File: config.mk
export PLATFORM = ihp-sg13g2
export DESIGN_NAME = i2c_bus_monitor
export DESIGN_NICKNAME = d
export VERILOG_FILES = /design/src/rtl/i2c_bus_monitor.sv
export SDC_FILE = /design/constraint.sdc
export NUM_CORES = 1
export LEC_CHECK = 0
export ABC_AREA = 0
export BUFFER_PORTS_ARGS = -buffer_cell sg13g2_buf_2
export CORE_ASPECT_RATIO = 1.2
export CORE_MARGIN = 25
export CORE_UTILIZATION = 40
export CTS_BUF_LIST = sg13g2_buf_2
export DETAILED_ROUTE_END_ITERATION = 12
export GPL_TIMING_DRIVEN = 0
export PLACE_DENSITY_LB_ADDON = 0.08
export SYNTH_ARGS = -nofsm -noshare
export SYNTH_HDL_FRONTEND = slang
export SYNTH_SLANG_ARGS = --single-unit
File: constraint.sdc
create_clock -name clk -period 1.85 [get_ports clk]
set_clock_uncertainty 0.1 [all_clocks]
set_input_delay 0.37 -clock clk [delete_from_list [all_inputs] [get_ports clk]]
set_output_delay 0.37 -clock clk [all_outputs]
set_load 0.03 [all_outputs]
File: src/rtl/i2c_bus_monitor.sv
// Passive I2C bus monitor: filtered SCL/SDA, START/STOP detection,
// byte/ACK decode, per-transaction byte count and protocol error flags.
module i2c_bus_monitor #(
   parameter int FILTER_LEN = 3,
   parameter int TIMEOUT_W  = 16,
   parameter int CNT_W      = 8
) (
   input  logic                 clk,
   input  logic                 rst,
   input  logic                 scl_i,
   input  logic                 sda_i,
   input  logic                 enable,
   input  logic [TIMEOUT_W-1:0] timeout_limit,
   output logic                 start_o,
   output logic                 rstart_o,
   output logic                 stop_o,
   output logic                 byte_valid_o,
   output logic [7:0]           byte_o,
   output logic                 ack_o,
   output logic                 is_addr_o,
   output logic [CNT_W-1:0]     byte_cnt_o,
   output logic                 busy_o,
   output logic                 err_o,
   output logic [1:0]           err_code_o
);
   localparam int FW = (FILTER_LEN > 1) ? $clog2(FILTER_LEN) : 1;
   localparam logic [FW-1:0] FMAX = FW'(FILTER_LEN - 1);

   typedef enum logic [1:0] {IDLE, DATA, ACKB} state_t;

   // bit 0 = SCL, bit 1 = SDA
   logic [1:0]    s1_q, s2_q, f_q, p_q;
   logic [FW-1:0] fc_q [2];

   always_ff @(posedge clk or posedge rst) begin
      if (rst) begin
         s1_q     <= 2'b11;
         s2_q     <= 2'b11;
         f_q      <= 2'b11;
         p_q      <= 2'b11;
         fc_q[0]  <= '0;
         fc_q[1]  <= '0;
      end else begin
         s1_q <= {sda_i, scl_i};
         s2_q <= s1_q;
         p_q  <= f_q;
         for (int i = 0; i < 2; i++) begin
            if (s2_q[i] == f_q[i]) begin
               fc_q[i] <= '0;
            end else if (fc_q[i] == FMAX) begin
               f_q[i]  <= s2_q[i];
               fc_q[i] <= '0;
            end else begin
               fc_q[i] <= fc_q[i] + 1'b1;
            end
         end
      end
   end

   logic start_c, stop_c, rise_c, partial;
   assign start_c = p_q[0] & f_q[0] & p_q[1] & ~f_q[1];
   assign stop_c  = p_q[0] & f_q[0] & ~p_q[1] & f_q[1];
   assign rise_c  = ~p_q[0] & f_q[0];

   state_t                 state_q, state_d;
   logic [3:0]             bit_q, bit_d;
   logic [7:0]             sh_q, sh_d, byte_q, byte_d;
   logic                   ack_q, ack_d, ia_q, ia_d, af_q, af_d;
   logic [CNT_W-1:0]       cnt_q, cnt_d;
   logic [TIMEOUT_W-1:0]   to_q, to_d, to_inc;
   logic [1:0]             code_q, code_d;
   logic                   start_q, start_d, rstart_q, rstart_d;
   logic                   stop_q, stop_d, bv_q, bv_d;
   logic                   err_q, err_d, busy_q, busy_d;

   // The SCL rise that sets up a START/STOP is counted as a bit, so a
   // byte is partial only once a further bit has been clocked.
   assign partial = (state_q == ACKB) || (state_q == DATA && bit_q > 4'd1);
   assign to_inc  = (to_q == '1) ? to_q : to_q + 1'b1;

   always_comb begin
      state_d  = state_q;
      bit_d    = bit_q;
      sh_d     = sh_q;
      byte_d   = byte_q;
      ack_d    = ack_q;
      ia_d     = ia_q;
      af_d     = af_q;
      cnt_d    = cnt_q;
      to_d     = to_q;
      code_d   = code_q;
      start_d  = 1'b0;
      rstart_d = 1'b0;
      stop_d   = 1'b0;
      bv_d     = 1'b0;
      err_d    = 1'b0;
      if (!enable) begin
         state_d = IDLE;
         bit_d   = '0;
         cnt_d   = '0;
         to_d    = '0;
      end else if (start_c) begin
         if (state_q == IDLE) start_d = 1'b1;
         else rstart_d = 1'b1;
         if (partial) begin
            err_d  = 1'b1;
            code_d = 2'b01;
         end
         state_d = DATA;
         bit_d   = '0;
         cnt_d   = '0;
         af_d    = 1'b1;
         to_d    = '0;
      end else if (stop_c) begin
         stop_d = 1'b1;
         if (partial) begin
            err_d  = 1'b1;
            code_d = 2'b01;
         end
         state_d = IDLE;
         bit_d   = '0;
         to_d    = '0;
      end else if (state_q != IDLE) begin
         if (!f_q[0]) begin
            to_d = to_inc;
            if (timeout_limit != '0 && to_inc == timeout_limit) begin
               err_d   = 1'b1;
               code_d  = 2'b10;
               state_d = IDLE;
               bit_d   = '0;
               to_d    = '0;
            end
         end else begin
            to_d = '0;
            if (rise_c) begin
               unique case (state_q)
                  DATA: begin
                     sh_d  = {sh_q[6:0], f_q[1]};
                     bit_d = bit_q + 4'd1;
                     if (bit_q == 4'd7) state_d = ACKB;
                  end
                  ACKB: begin
                     byte_d  = sh_q;
                     ack_d   = f_q[1];
                     ia_d    = af_q;
                     af_d    = 1'b0;
                     cnt_d   = (cnt_q == '1) ? cnt_q : cnt_q + 1'b1;
                     bv_d    = 1'b1;
                     bit_d   = '0;
                     state_d = DATA;
                  end
                  default: ;
               endcase
            end
         end
      end
      busy_d = (state_d != IDLE);
   end

   always_ff @(posedge clk or posedge rst) begin
      if (rst) begin
         state_q  <= IDLE;
         bit_q    <= '0;
         sh_q     <= '0;
         byte_q   <= '0;
         ack_q    <= 1'b1;
         ia_q     <= 1'b0;
         af_q     <= 1'b0;
         cnt_q    <= '0;
         to_q     <= '0;
         code_q   <= 2'b00;
         start_q  <= 1'b0;
         rstart_q <= 1'b0;
         stop_q   <= 1'b0;
         bv_q     <= 1'b0;
         err_q    <= 1'b0;
         busy_q   <= 1'b0;
      end else begin
         state_q  <= state_d;
         bit_q    <= bit_d;
         sh_q     <= sh_d;
         byte_q   <= byte_d;
         ack_q    <= ack_d;
         ia_q     <= ia_d;
         af_q     <= af_d;
         cnt_q    <= cnt_d;
         to_q     <= to_d;
         code_q   <= code_d;
         start_q  <= start_d;
         rstart_q <= rstart_d;
         stop_q   <= stop_d;
         bv_q     <= bv_d;
         err_q    <= err_d;
         busy_q   <= busy_d;
      end
   end

   assign start_o      = start_q;
   assign rstart_o     = rstart_q;
   assign stop_o       = stop_q;
   assign byte_valid_o = bv_q;
   assign byte_o       = byte_q;
   assign ack_o        = ack_q;
   assign is_addr_o    = ia_q;
   assign byte_cnt_o   = cnt_q;
   assign busy_o       = busy_q;
   assign err_o        = err_q;
   assign err_code_o   = code_q;

endmodule
File: ihp-sg13g2_excerpts/config.mk
# Some lines of ihp-sg13g2/config.mk
# A value set with ?= is a default, which the design's own settings replace.
export DONT_USE_CELLS += \
sg13g2_lgcp_1 \
sg13g2_sighold \
sg13g2_slgcp_1 \
sg13g2_dfrbp_2
export MIN_ROUTING_LAYER    ?= Metal2
export MAX_ROUTING_LAYER    ?= Metal5
File: ihp-sg13g2_excerpts/tech.lef
# Some lines of ihp-sg13g2/lef/sg13g2_tech.lef
LAYER Metal1
  TYPE ROUTING ;
  DIRECTION HORIZONTAL ;
  PITCH 0.42 ;
  WIDTH 0.16 ;
END Metal1
LAYER Metal2
  TYPE ROUTING ;
  DIRECTION VERTICAL ;
  PITCH 0.48 ;
  WIDTH 0.20 ;
END Metal2
LAYER Metal3
  TYPE ROUTING ;
  DIRECTION HORIZONTAL ;
  PITCH 0.42 ;
  WIDTH 0.20 ;
END Metal3
LAYER Metal4
  TYPE ROUTING ;
  DIRECTION VERTICAL ;
  PITCH 0.48 ;
  WIDTH 0.20 ;
END Metal4
LAYER Metal5
  TYPE ROUTING ;
  DIRECTION HORIZONTAL ;
  PITCH 0.42 ;
  WIDTH 0.20 ;
END Metal5
# Some lines of ihp-sg13g2/lef/sg13g2_stdcell.lef
SITE CoreSite
  CLASS CORE ;
  SIZE 0.48 BY 3.78 ;
END CoreSite
File: ihp-sg13g2_excerpts/setRC.tcl
# Some lines of ihp-sg13g2/setRC.tcl
# Resistance in kohm and capacitance in pF, per um of wire. Final timing uses extracted values instead.
set_layer_rc -layer Metal2 -resistance 2.53519E-03 -capacitance 1.69121E-04
set_layer_rc -layer Metal3 -resistance 1.54329E-03 -capacitance 1.82832E-04
set_layer_rc -layer Metal4 -resistance 6.31424E-04 -capacitance 1.66454E-04
set_layer_rc -layer Metal5 -resistance 6.84051E-04 -capacitance 8.57431E-05
set_wire_rc -signal -resistance 2.07259E-03 -capacitance 1.73072E-04
set_wire_rc -clock -resistance 2.48603E-03 -capacitance 1.44812E-04
File: ihp-sg13g2_excerpts/cells.lib
/* Parts of the Liberty data used for synthesis and timing (excerpt, values as in the source). It
   holds, for a selection of cell families, the type with the most total area after synthesis of run
   1. Some cells of the worst setup path after synthesis of run 1 are included. Some of that path's
   arcs have their delay table, with only the index points near the path's slews and loads. Where
   several tables fit an arc's edges, the slowest sets its delay; tables that set no delay on this
   path are left out. The other tables are samples, cut to their first index points. Other cells,
   attributes and tables are omitted. */
/* ihp-sg13g2/lib/sg13g2_stdcell_typ_1p20V_25C.lib */
library (sg13g2_stdcell_typ_1p20V_25C) {
  delay_model : table_lookup;
  capacitive_load_unit (1,pf);
  leakage_power_unit : "1pW";
  time_unit : "1ns";
  voltage_unit : "1V";
  input_threshold_pct_fall : 50;
  input_threshold_pct_rise : 50;
  nom_temperature : 25;
  nom_voltage : 1.2;
  output_threshold_pct_fall : 50;
  output_threshold_pct_rise : 50;
  slew_lower_threshold_pct_fall : 20;
  slew_lower_threshold_pct_rise : 20;
  slew_upper_threshold_pct_fall : 80;
  slew_upper_threshold_pct_rise : 80;
  operating_conditions (sg13g2_stdcell_typ_1p20V_25C) {
    process : 1;
    temperature : 25;
    voltage : 1.2;
  }
  lu_table_template (TIMING_DELAY_7x7ds1) {
    variable_1 : input_net_transition;
    variable_2 : total_output_net_capacitance;
  }
  power_lut_template (passive_POWER_7x1ds1) {
    variable_1 : input_transition_time;
  }
  cell (sg13g2_a21oi_1) {
    area : 9.072;
    cell_leakage_power : 114.477;
    pin (Y) {
      direction : "output";
      function : "!((A1*A2)+B1)";
    }
    pin (A1) {
      direction : "input";
      capacitance : 0.00301392;
    }
    pin (A2) {
      direction : "input";
      capacitance : 0.00304949;
    }
    pin (B1) {
      direction : "input";
      capacitance : 0.00287829;
    }
  }
  cell (sg13g2_and4_1) {
    area : 14.5152;
    pin (X) {
      direction : "output";
      function : "(A*B*C*D)";
      timing () {
        related_pin : "B";
        timing_sense : positive_unate;
        timing_type : combinational;
        cell_rise (TIMING_DELAY_7x7ds1) {
          index_1 ("0.0966, 0.174, 0.3294");
          index_2 ("0.001, 0.0234, 0.039");
          values ( \
            "0.157046, 0.240545, 0.285983", \
            "0.18056, 0.26552, 0.311143", \
            "0.217087, 0.304998, 0.350972" \
          );
        }
      }
    }
    pin (A) {
      direction : "input";
      capacitance : 0.00236977;
    }
    pin (B) {
      direction : "input";
      capacitance : 0.00249579;
    }
    pin (C) {
      direction : "input";
      capacitance : 0.00249119;
    }
    pin (D) {
      direction : "input";
      capacitance : 0.00249915;
    }
  }
  cell (sg13g2_buf_8) {
    area : 23.5872;
    pin (X) {
      direction : "output";
      function : "A";
      timing () {
        related_pin : "A";
        timing_sense : positive_unate;
        timing_type : combinational;
        cell_rise (TIMING_DELAY_7x7ds1) {
          index_1 ("0.0186, 0.0966, 0.174");
          index_2 ("0.001, 0.1872, 0.312");
          values ( \
            "0.0558704, 0.128711, 0.172578", \
            "0.0936785, 0.167695, 0.211413", \
            "0.118276, 0.194256, 0.23788" \
          );
        }
      }
    }
    pin (A) {
      direction : "input";
      capacitance : 0.00856578;
    }
  }
  cell (sg13g2_dfrbpq_1) {
    area : 48.9888;
    cell_leakage_power : 510.516;
    pin (Q) {
      direction : "output";
      function : "IQ";
      timing () {
        related_pin : "CLK";
        timing_sense : non_unate;
        timing_type : rising_edge;
        cell_rise (TIMING_DELAY_7x7ds1) {
          index_1 ("0.0186, 0.0966, 0.174");
          index_2 ("0.001, 0.0234");
          values ( \
            "0.156312, 0.221556", \
            "0.193883, 0.259702", \
            "0.219552, 0.28525" \
          );
        }
      }
    }
    pin (CLK) {
      direction : "input";
      capacitance : 0.00276968;
      internal_power () {
        rise_power (passive_POWER_7x1ds1) {
          index_1 ("0.0186, 0.0966, 0.174");
          values ( \
            "0.0110468, 0.0106605, 0.0106869" \
          );
        }
      }
    }
    pin (D) {
      direction : "input";
      capacitance : 0.00141962;
    }
    pin (RESET_B) {
      direction : "input";
      capacitance : 0.00508666;
    }
    ff (IQ,IQN) {
      clear : "RESET_B'";
      clocked_on : "CLK";
      next_state : "D";
    }
  }
  cell (sg13g2_mux2_1) {
    area : 18.144;
    cell_leakage_power : 246.339;
    pin (X) {
      direction : "output";
      function : "(!S*A0)+(S*A1)";
    }
    pin (A0) {
      direction : "input";
      capacitance : 0.00278055;
    }
    pin (A1) {
      direction : "input";
      capacitance : 0.00288461;
    }
    pin (S) {
      direction : "input";
      capacitance : 0.00505031;
    }
  }
  cell (sg13g2_nor4_2) {
    area : 21.7728;
    pin (Y) {
      direction : "output";
      function : "!(A+B+C+D)";
      timing () {
        related_pin : "A";
        timing_sense : negative_unate;
        timing_type : combinational;
        cell_rise (TIMING_DELAY_7x7ds1) {
          index_1 ("0.174, 0.3294, 0.6408");
          index_2 ("0.001, 0.0468, 0.078");
          values ( \
            "0.153314, 0.431654, 0.616906", \
            "0.175937, 0.465974, 0.651832", \
            "0.202236, 0.523651, 0.715443" \
          );
        }
      }
    }
    pin (A) {
      direction : "input";
      capacitance : 0.00575888;
    }
    pin (B) {
      direction : "input";
      capacitance : 0.00571716;
    }
    pin (C) {
      direction : "input";
      capacitance : 0.00567206;
    }
    pin (D) {
      direction : "input";
      capacitance : 0.00553397;
    }
  }
  cell (sg13g2_xor2_1) {
    area : 14.5152;
    pin (X) {
      direction : "output";
      function : "(A^B)";
      timing () {
        related_pin : "B";
        timing_sense : positive_unate;
        timing_type : combinational;
        when : "!A";
        cell_fall (TIMING_DELAY_7x7ds1) {
          index_1 ("0.0186, 0.0966, 0.174");
          index_2 ("0.001, 0.0234");
          values ( \
            "0.0809645, 0.141876", \
            "0.112178, 0.174534", \
            "0.133433, 0.197358" \
          );
        }
      }
    }
    pin (A) {
      direction : "input";
      capacitance : 0.00574527;
    }
    pin (B) {
      direction : "input";
      capacitance : 0.00513561;
    }
  }
}
# Cells and area after synthesis of run 1, for the excerpt's cell types
synth_cell_usage:
  columns: ["cell_type", "count", "area_um2"]
  rows:
  - ["dfrbpq_1", 69, 3380.2]
  - ["mux2_1", 25, 453.6]
  - ["a21oi_1", 37, 335.7]
  - ["xor2_1", 14, 203.2]
  - ["buf_8", 7, 165.1]
  - ["and4_1", 7, 101.6]
  - ["nor4_2", 2, 43.5]
  - ["types not in the excerpt (28)", 261, 2465.5]
  - ["total", 422, 7148.4]

# Slew, load and delay along the worst setup path after synthesis of run 1
# No wires, ideal clock.
synth_path_start:
  path_kind: "register to register"
  launch_clk_at_ns: 0.0000
synth_path_arcs:
  columns: ["cell_type", "pins", "edge_in_out", "input_slew_ns", "load_cap_pF", "cell_delay_ns", "t_out_ns"]
  rows:
  - ["dfrbpq_1", "CLK -> Q", "rise -> rise", 0.0000, 0.0087, 0.1698, 0.1698]
  - ["buf_8", "A -> X", "rise -> rise", 0.0467, 0.0220, 0.0778, 0.2476]
  - ["nand3_1", "C -> Y", "rise -> fall", 0.0258, 0.0202, 0.1758, 0.4234]
  - ["nor4_2", "A -> Y", "fall -> rise", 0.1887, 0.0137, 0.2332, 0.6566]
  - ["mux2_1", "S -> X", "rise -> fall", 0.1822, 0.0050, 0.2068, 0.8634]
  - ["xor2_1", "B -> X", "fall -> fall", 0.0417, 0.0030, 0.0957, 0.9591]
  - ["nor4_1", "B -> Y", "fall -> rise", 0.0430, 0.0025, 0.1371, 1.0961]
  - ["and4_1", "B -> X", "rise -> rise", 0.1075, 0.0088, 0.1894, 1.2856]
  - ["and2_2", "B -> X", "rise -> rise", 0.0616, 0.0092, 0.1188, 1.4044]
  - ["nand4_1", "D -> Y", "rise -> fall", 0.0416, 0.0083, 0.1486, 1.5530]
  - ["and2_1", "A -> X", "fall -> fall", 0.1282, 0.0014, 0.0996, 1.6526]
synth_path_end:
  arrival_ns: 1.6526
  required_ns: 1.6323
  setup_slack_ns: -0.0203

==> out/results.txt, run 1 <==
Outcome - finished with violations
Violated checks - fanout limit, setup timing
CP endpoint kind - flip-flop
Critical R2R Capture - to_q[12]
TritonRoute pass-1 iters - 4
Max-fanout violation count - 1
Vias in the first global route - 3447
Max cap viols - 0
Routed Antenna Nets - 0
Latest clock arrival within the worst-skew pair - 0.33 ns
Fin. Hold Viols - 0
Hold/Removal Path Class - reg -> reg
Total Negative Setup Slacks - -2.355 ns
Worst setup SP type - flip-flop
Power per standard cell area - 431.7 nW/um^2
Design area - 8526 um^2
Final WL - 14050 um
Hold path cells - 0
Slew Limit Fails - 0
Multi-input gate area - 3242 um^2
Longest Clk Path Bufs - 2
Cells after synthesis - 422
CP max-delay cell - dfrbpq_1
Wire length on Metal3 - 6068 um
Vias - 3365
DRC viols - 0
Largest net degree at the start of global routing - 17
Crit path cell chain - buf_8 -> nand3_1 -> buf_4 -> nor4_2 -> buf_2 -> mux2_1 -> xor2_1 -> nor4_2 -> and4_1 -> a21oi_2 -> buf_2 -> nor2_2 -> buf_8 -> nor3_2
Antenna violations before repair - 0
Synthesized Nets - 443
Cell variety after synth - 35
Most frequent cells in the layout - buf_2, dfrbpq_1, buf_1, inv_1, a21oi_1
Die area - 33800 um^2
First-pass GRT wire length - 22200 um
Inserted Diodes - 0
Width of the die - 172.0 um
Tap cells - 0
Most common cell after layout, fill and taps aside - buf_2
Max Fclk - 503.8 MHz
RR Startpoint - to_q[1]
Port Buf Inserts - 45
IO Pins - 47
Area of the mapped netlist - 7149 um^2
Area growth syn-to-layout - 19.26%
Synth Register Bits - 69
Placed cell areas - 7733 um^2
Critical Path AT - 2.09 ns
Peak supply drop - 4930 uV
Slew @ Worst Pin - 0.2636 ns
Reg2Reg Depth - 14
Metal2 WL - 7626 um
Hold_ws - 0.1108 ns
Dpl hpwl - 10440 um
Max-slew headroom - 0.8949
Unrepaired setup endpoints after global routing - yes
CTS clk-pin slew, worst paths - 0.08 ns
Total power - 3.681 mW
Wire length per cell - 25.18 um
Num CTS Buffers - 17
Period utilization - 1.073
# clock sinks - 69
Sequential element share of the synthesized area - 0.4729
Detailed Route Iter0 Violations - 146
Crit-path max cell delay - 0.21 ns
Root Driver - buf_2
H-tree depth - 4
HP Start - f_q[1]
Grt total ovfl - 0
CTS tree - done
Initial Utilization - 0.4098
Row cnt - 38
Nets - 570
Yosys warning total - 1
Gr usage total - 0.05728
Final setup fails - 25
Setup WS post-layout - -0.1348 ns
Worst EP required - 1.96 ns
Worst Path Max Fanout - 5
Hold Path End - p_q[1]
Metal4 routed WL - 341 um
Routability Congestion - 0.4903
Fin crit period - 1.985 ns
Top_reg_cell synth - dfrbpq_1
Register Area - 3393 um^2
Via/cell ratio - 6.030
Static Leak - 599.3 nW
Avg Cell Area, Syn - 16.94 um^2
Share of cells above drive strength 1 - 0.2419
R2R Setup Slk - -0.13 ns
Critical setup path kind - reg -> reg
Fill count - 1065
Core area - 17440 um^2
Die Y - 196.4 um
## through the flow
| stage | setup slack, ns | utilization | cells |
|---|---|---|---|
| 2_1_floorplan | 0.01247 | - | 422 |
| 3_3_place_gp | -0.3754 | 0.4333 | 467 |
| 3_5_place_dp | -0.5370 | 0.4433 | 491 |
| 4_1_cts | -0.1331 | 0.4786 | 549 |
| 5_1_grt | -0.2767 | 0.4888 | 558 |
| 6_report | -0.1348 | 0.4888 | 558 |
## power breakdown
part           internal [mW]  switching, mW
Sequential              2.21         0.0656
Clock                  0.196          0.357
Combinational          0.412          0.434
Total                   2.82          0.857
## worst max path at each step
stage	cells after the start	slack, ns	endpoint	startpoint
5_1_grt	14	-0.28	to_q[6]	to_q[1]
3_3_place_gp	10	-0.38	err_code_o[0]	to_q[4]
3_5_place_dp	14	-0.54	to_q[5]	to_q[8]
2_1_floorplan	10	0.01	err_code_o[0]	to_q[4]
4_1_cts	13	-0.13	err_code_o[0]	to_q[0]
6_report	14	-0.13	to_q[12]	to_q[1]
## cells by family after synthesis
kind of cell,share of synthesized area
XOR/XNOR,0.04873
multiplexers,0.06345
flip-flops,0.4729
AO/OA/AOI/OAI,0.1035
buffers and inverters,0.08630
AND/OR/NAND/NOR,0.2251
## state kept, by name, indices dropped and copies added (netlist names), 2 cells and up
register	flops
err_code_o	2
sh_q	8
s2_q	2
state_q	2
byte_cnt_o	8
f_q	2
p_q	2
bit_q	4
byte_o	8
s1_q	2
to_q	16
fc_q	4
## layer usage
layer / vias to the layer above / global-route usage / share of wire
Metal5: - / 0 / 0.0010
Metal4: 2 / 0.001304 / 0.024
Metal3: 52 / 0.08901 / 0.43
Metal2: 1554 / 0.1441 / 0.54
Metal1: 1757 / - / -
## synth_stat cells, types with 2 or more instances
master,n,area (um^2)
a21o_1,4,50.80
a21oi_1,37,335.7
a221oi_1,3,43.55
a22oi_1,8,86.79
and2_1,17,154.2
and3_1,10,127.0
and4_1,7,101.6
buf_1,9,65.32
buf_16,3,136.1
buf_2,5,45.36
buf_4,4,58.06
buf_8,7,165.1
dfrbpq_1,69,3380
inv_1,27,147.0
mux2_1,25,453.6
nand2_1,27,196.0
nand2_2,2,21.77
nand2b_1,7,63.50
nand3_1,16,145.2
nand4_1,8,87.09
nor2_1,33,239.5
nor2_2,4,43.55
nor2b_1,11,99.79
nor3_1,18,163.3
nor4_1,5,54.43
nor4_2,2,43.55
o21ai_1,23,208.7
or3_1,2,25.40
xnor2_1,10,145.2
xor2_1,14,203.2
## repair_timing
action                     4_1_cts  5_1_grt
setup endpoints to repair       26       26
setup buffers                   31        9
cloned                           0        0
hold buffers                     0        2
hold endpoints to repair         0        2
pin swaps                       19       18
gates resized for setup         24       25
## critical path, delay by kind of cell, from the launching register on
family / cells / cell delay [ns]
flip-flops: 1 / 0.21
AND/OR/NAND/NOR: 6 / 0.69
AO/OA/AOI/OAI: 1 / 0.08
XOR/XNOR: 1 / 0.12
multiplexers: 1 / 0.16
buffers and inverters: 5 / 0.51
## layout make-up
class | instances | area share
flip-flops and latches | 69 | 0.3980
multi-input cells | 298 | 0.3803
repair buffers | 110 | 0.1260
plain buffers | 26 | 0.05320
clock buffers | 17 | 0.01809
inverters | 27 | 0.01745
clock inverters | 11 | 0.007023
No activity file was read; power rests on OpenSTA's default activity.
==> inputs of run 2 (changes only) <==
--- a/config.mk
+++ b/config.mk
@@ -14,6 +14,7 @@
 export DETAILED_ROUTE_END_ITERATION = 12
 export GPL_TIMING_DRIVEN = 0
 export PLACE_DENSITY_LB_ADDON = 0.08
+export RECOVER_POWER = 50
 export SYNTH_ARGS = -nofsm -noshare
 export SYNTH_HDL_FRONTEND = slang
 export SYNTH_SLANG_ARGS = --single-unit
==> out/results.txt, run 2 (synthesized netlist as in run 1, its figures left out) <==
Placed cell areas - 7733 um^2
Root Driver - buf_2
Vias in the first global route - 3447
Violated checks - fanout limit, setup timing
Wire length per cell - 25.17 um
Most frequent cells in the layout - buf_2, dfrbpq_1, buf_1, inv_1, a21oi_1
CTS clk-pin slew, worst paths - 0.07 ns
Slew Limit Fails - 0
Gr usage total - 0.05728
Final setup fails - 25
Inserted Diodes - 0
Dpl hpwl - 10440 um
Routability Congestion - 0.4903
R2R Setup Slk - -0.14 ns
H-tree depth - 4
Max cap viols - 0
Core area - 17440 um^2
Slew @ Worst Pin - 0.2659 ns
Unrepaired setup endpoints after global routing - yes
First-pass GRT wire length - 22200 um
Detailed Route Iter0 Violations - 160
Num CTS Buffers - 17
Max Fclk - 502.7 MHz
Max-slew headroom - 0.8940
Nets - 570
Largest net degree at the start of global routing - 17
Critical Path AT - 2.10 ns
Vias - 3371
Dpl ws - -0.5370 ns
CTS tree - done
Design area - 8506 um^2
CP endpoint kind - flip-flop
Port Buf Inserts - 45
Worst setup SP type - flip-flop
Final WL - 14040 um
Fin. Hold Viols - 0
Row cnt - 38
Largest Register - to_q
Longest Clk Path Bufs - 2
Max FFs per register - 16
Max-fanout violation count - 1
Critical setup path kind - reg -> reg
Die Y - 196.4 um
CP max-delay cell - dfrbpq_1
Worst EP required - 1.96 ns
Share of cells above drive strength 1 - 0.2366
Period utilization - 1.075
Latest clock arrival within the worst-skew pair - 0.33 ns
Total power - 3.662 mW
Width of the die - 172.0 um
Crit-path max cell delay - 0.21 ns
Most common cell after layout, fill and taps aside - buf_2
Peak supply drop - 4930 uV
Worst Path Max Fanout - 5
Outcome - finished with violations
Grt total ovfl - 0
# clock sinks - 69
Power per standard cell area - 430.5 nW/um^2
Area growth syn-to-layout - 18.98%
Final design utilization - 0.4876
Tap cells - 0
Fin crit period - 1.989 ns
Initial Utilization - 0.4098
Fill count - 1067
IO Pins - 47
Setup WS post-layout - -0.1394 ns
Die area - 33800 um^2
Antenna violations before repair - 0
Hold/Removal Path Class - reg -> reg
TritonRoute pass-1 iters - 4
Routed Antenna Nets - 0
Crit path cell chain - buf_8 -> nand3_1 -> buf_4 -> nor4_2 -> buf_2 -> mux2_1 -> xor2_1 -> nor4_2 -> and4_1 -> a21oi_2 -> buf_2 -> nor2_2 -> buf_8 -> nor3_2
DRC viols - 0
Static Leak - 599.8 nW
Via/cell ratio - 6.041
==> run 2: cell count changes in the layout (fill, tap and decap cells not counted) <==
cell,change
inv_2,-1
buf_8,-1
inv_1,+1
buf_1,+2
buf_2,-1
==> run 2: per-layer routing <==
layer	up-vias	track usage	routed length, um
Metal5	-	0	14
Metal4	2	0.001304	378
Metal3	59	0.08901	6113
Metal2	1554	0.1441	7537
Metal1	1756	-	-
==> run 2: critical path, delay by kind of cell, from the launching register on <==
family,cells,cell delay [ns]
flip-flops,1,0.21
buffers and inverters,5,0.51
multiplexers,1,0.16
XOR/XNOR,1,0.12
AND/OR/NAND/NOR,6,0.69
AO/OA/AOI/OAI,1,0.08
==> run 2: metrics by stage <==
step / instances / setup TNS [ns] / hold WS, ns
after global routing: 558 / -6.117 / 0.1136
after detailed placement: 491 / -10.58 / 0.08621
after CTS: 549 / -2.495 / 0.01147
after floorplan: 422 / 0 / 0.08358
final: 558 / -2.423 / 0.1108
after global placement: 467 / -7.795 / 0.08523
==> run 2: final timing paths <==
kind / depth (start not counted) / to / from
setup / recovery: 14 / to_q[12] / to_q[1]
hold / removal: 0 / p_q[1] / f_q[1]
setup reg to reg: 14 / to_q[12] / to_q[1]
hold reg to reg: 0 / p_q[1] / f_q[1]
max in group asynchronous: 6 / ack_o / rst
min in group asynchronous: 3 / s2_q[1] / rst
==> run 2: area by class of cell <==
type	count	area, um^2	share of cell area
Timing Repair Buffer	110	1072	0.1261
Clock inverter	11	59.88	0.007039
Inverter	27	147.0	0.01728
Sequential cell	69	3393	0.3989
Clock buffer	17	154.2	0.01813
Multi-Input combinational cell	298	3242	0.3812
Buffer	26	437.3	0.05141
==> run 2: repair_timing <==
action	CTS	global route
gates resized for setup	24	25
hold buffers	0	2
endpoints found under the setup margin	26	26
setup buffers	31	9
pin swaps	19	18
endpoints found under the hold margin	0	2
==> run 2: power breakdown <==
| group | switching, mW | total, mW | internal [mW] |
|---|---|---|---|
| clock network | 0.355 | 0.552 | 0.196 |
| registers | 0.0625 | 2.28 | 2.21 |
| logic | 0.436 | 0.833 | 0.396 |
==> inputs of run 3 (changes only) <==
--- a/config.mk
+++ b/config.mk
@@ -12,7 +12,7 @@
 export CORE_UTILIZATION = 40
 export CTS_BUF_LIST = sg13g2_buf_2
 export DETAILED_ROUTE_END_ITERATION = 12
-export GPL_TIMING_DRIVEN = 0
+export GPL_TIMING_DRIVEN = 1
 export PLACE_DENSITY_LB_ADDON = 0.08
 export RECOVER_POWER = 50
 export SYNTH_ARGS = -nofsm -noshare
==> out/results.txt, run 3 (synthesized netlist as in run 1, its figures left out) <==
Fin. Hold Viols - 0
Register Area - 3398 um^2
Core area - 17440 um^2
Setup WS post-layout - -0.02581 ns
Latest clock arrival within the worst-skew pair - 0.33 ns
Fill count - 1058
Max-slew headroom - 0.8448
Period utilization - 1.014
Dpl hpwl - 10910 um
Routed Antenna Nets - 0
Reg power frac - 0.662
Initial Utilization - 0.4098
IO Pins - 47
Wire length per cell - 24.99 um
Num CTS Buffers - 17
Design area - 8139 um^2
Dpl ws - -0.03022 ns
Via/cell ratio - 5.834
Power per standard cell area - 428.4 nW/um^2
Row cnt - 38
Longest Clk Path Bufs - 2
Largest Register - to_q
First-pass GRT wire length - 21640 um
Critical setup path kind - reg -> reg
# clock sinks - 69
Critical Path AT - 1.99 ns
Final WL - 13870 um
Total Negative Setup Slacks - -0.08243 ns
DRC viols - 0
Grt total ovfl - 0
Comb pwr share - 0.184
Area growth syn-to-layout - 13.86%
Die Y - 196.4 um
Max Fclk - 533.1 MHz
Most frequent cells in the layout - buf_2, buf_1, dfrbpq_1, inv_1, a21oi_1
Max FFs per register - 16
H-tree depth - 4
CTS tree - done
Most common cell after layout, fill and taps aside - buf_2
Fin crit period - 1.876 ns
Unrepaired setup endpoints after global routing - yes
CP endpoint kind - flip-flop
Net switching power figure - 0.7996 mW
Violated checks - fanout limit, setup timing
Total power - 3.487 mW
Width of the die - 172.0 um
Nets - 567
Gr usage total - 0.05646
Detailed Route Iter0 Violations - 172
Routability Congestion - 0.4925
Port Buf Inserts - 46
Worst EP required - 1.97 ns
Slew @ Worst Pin - 0.3892 ns
P_int - 2.686 mW
Worst Path Max Fanout - 5
Final setup fails - 6
Slew Limit Fails - 0
Root Driver - buf_2
Multi-input gate area - 3193 um^2
Outcome - finished with violations
Antenna violations before repair - 0
Hold/Removal Path Class - reg -> reg
Vias - 3238
Static Leak - 614.4 nW
TritonRoute pass-1 iters - 4
Inserted Diodes - 0
Share of cells above drive strength 1 - 0.1928
CTS clk-pin slew, worst paths - 0.07 ns
Clk pwr share - 0.154
Tap cells - 0
Max cap viols - 0
Largest net degree at the start of global routing - 17
Final design utilization - 0.4666
Vias in the first global route - 3380
Max-fanout violation count - 1
Peak supply drop - 6671 uV
Worst setup SP type - flip-flop
Net Sw Frac - 0.2293
Die area - 33800 um^2
Placed cell areas - 7677 um^2
-- run 3: critical path, stage by stage, from the launching register on --
cell and delay [ns]:
dfrbpq_1 0.22, and4_2 0.23, nand4_1 0.15, buf_1 0.13, nand3_1 0.06, o21ai_1 0.08
nor4_2 0.15, and4_1 0.22, a21oi_2 0.12, buf_1 0.11, buf_8 0.08, o21ai_1 0.04
a21oi_1 0.07
-- run 3: power groups by stage --
| stage | clock (mW) | sequential (mW) | combinational [mW] |
|---|---|---|---|
| after floorplan | 0 | 2.31 | 0.464 |
| after global placement | 0 | 2.34 | 0.603 |
| after detailed placement | 0 | 2.34 | 0.606 |
| after CTS | 0.561 | 2.31 | 0.623 |
| after global routing | 0.615 | 2.32 | 0.715 |
| final | 0.538 | 2.31 | 0.642 |
-- run 3: stage by stage --
stage / hold slack, ns / cells
2_1_floorplan: 0.08358 / 422
3_3_place_gp: 0.08484 / 512
3_5_place_dp: 0.08422 / 512
4_1_cts: 0.01886 / 545
5_1_grt: 0.1094 / 555
6_report: 0.09799 / 555
-- run 3: area by class of cell --
cell class / count / area share
clock buffer: 17 / 0.01895
clock inverter: 11 / 0.007356
inverter: 27 / 0.01806
multi-input combinational: 298 / 0.3923
sequential: 69 / 0.4175
timing repair buffer: 133 / 0.1458
-- run 3: timing repair --
action | in CTS | in global routing
hold buffers | 0 | 2
pin swaps | 8 | 13
hold endpoints to repair | 0 | 2
setup endpoints to repair | 15 | 26
resized for setup | 9 | 17
gates cloned | 0 | 0
setup buffers | 5 | 8
-- run 3: path summary, 6_finish.rpt --
| path | start | endpoint | slack [ns] | cells after the start |
|---|---|---|---|---|
| worst max-delay path | to_q[5] | to_q[9] | -0.03 | 12 |
| worst min-delay path | s1_q[1] | s2_q[1] | 0.1 | 0 |
| worst max register to register | to_q[5] | to_q[9] | -0.03 | 12 |
| worst min register to register | s1_q[1] | s2_q[1] | 0.1 | 0 |
| max in group asynchronous | rst | byte_cnt_o[6] | 0.85 | 4 |
| min in group asynchronous | rst | to_q[8] | 0.48 | 3 |
-- run 3: layer usage --
layer,track usage,share of wire,vias up,wire length [um]
Metal5,0,0,-,0
Metal4,0,0.0068,0,95
Metal3,0.08618,0.41,28,5745
Metal2,0.1453,0.58,1457,8029
Metal1,-,-,1753,-
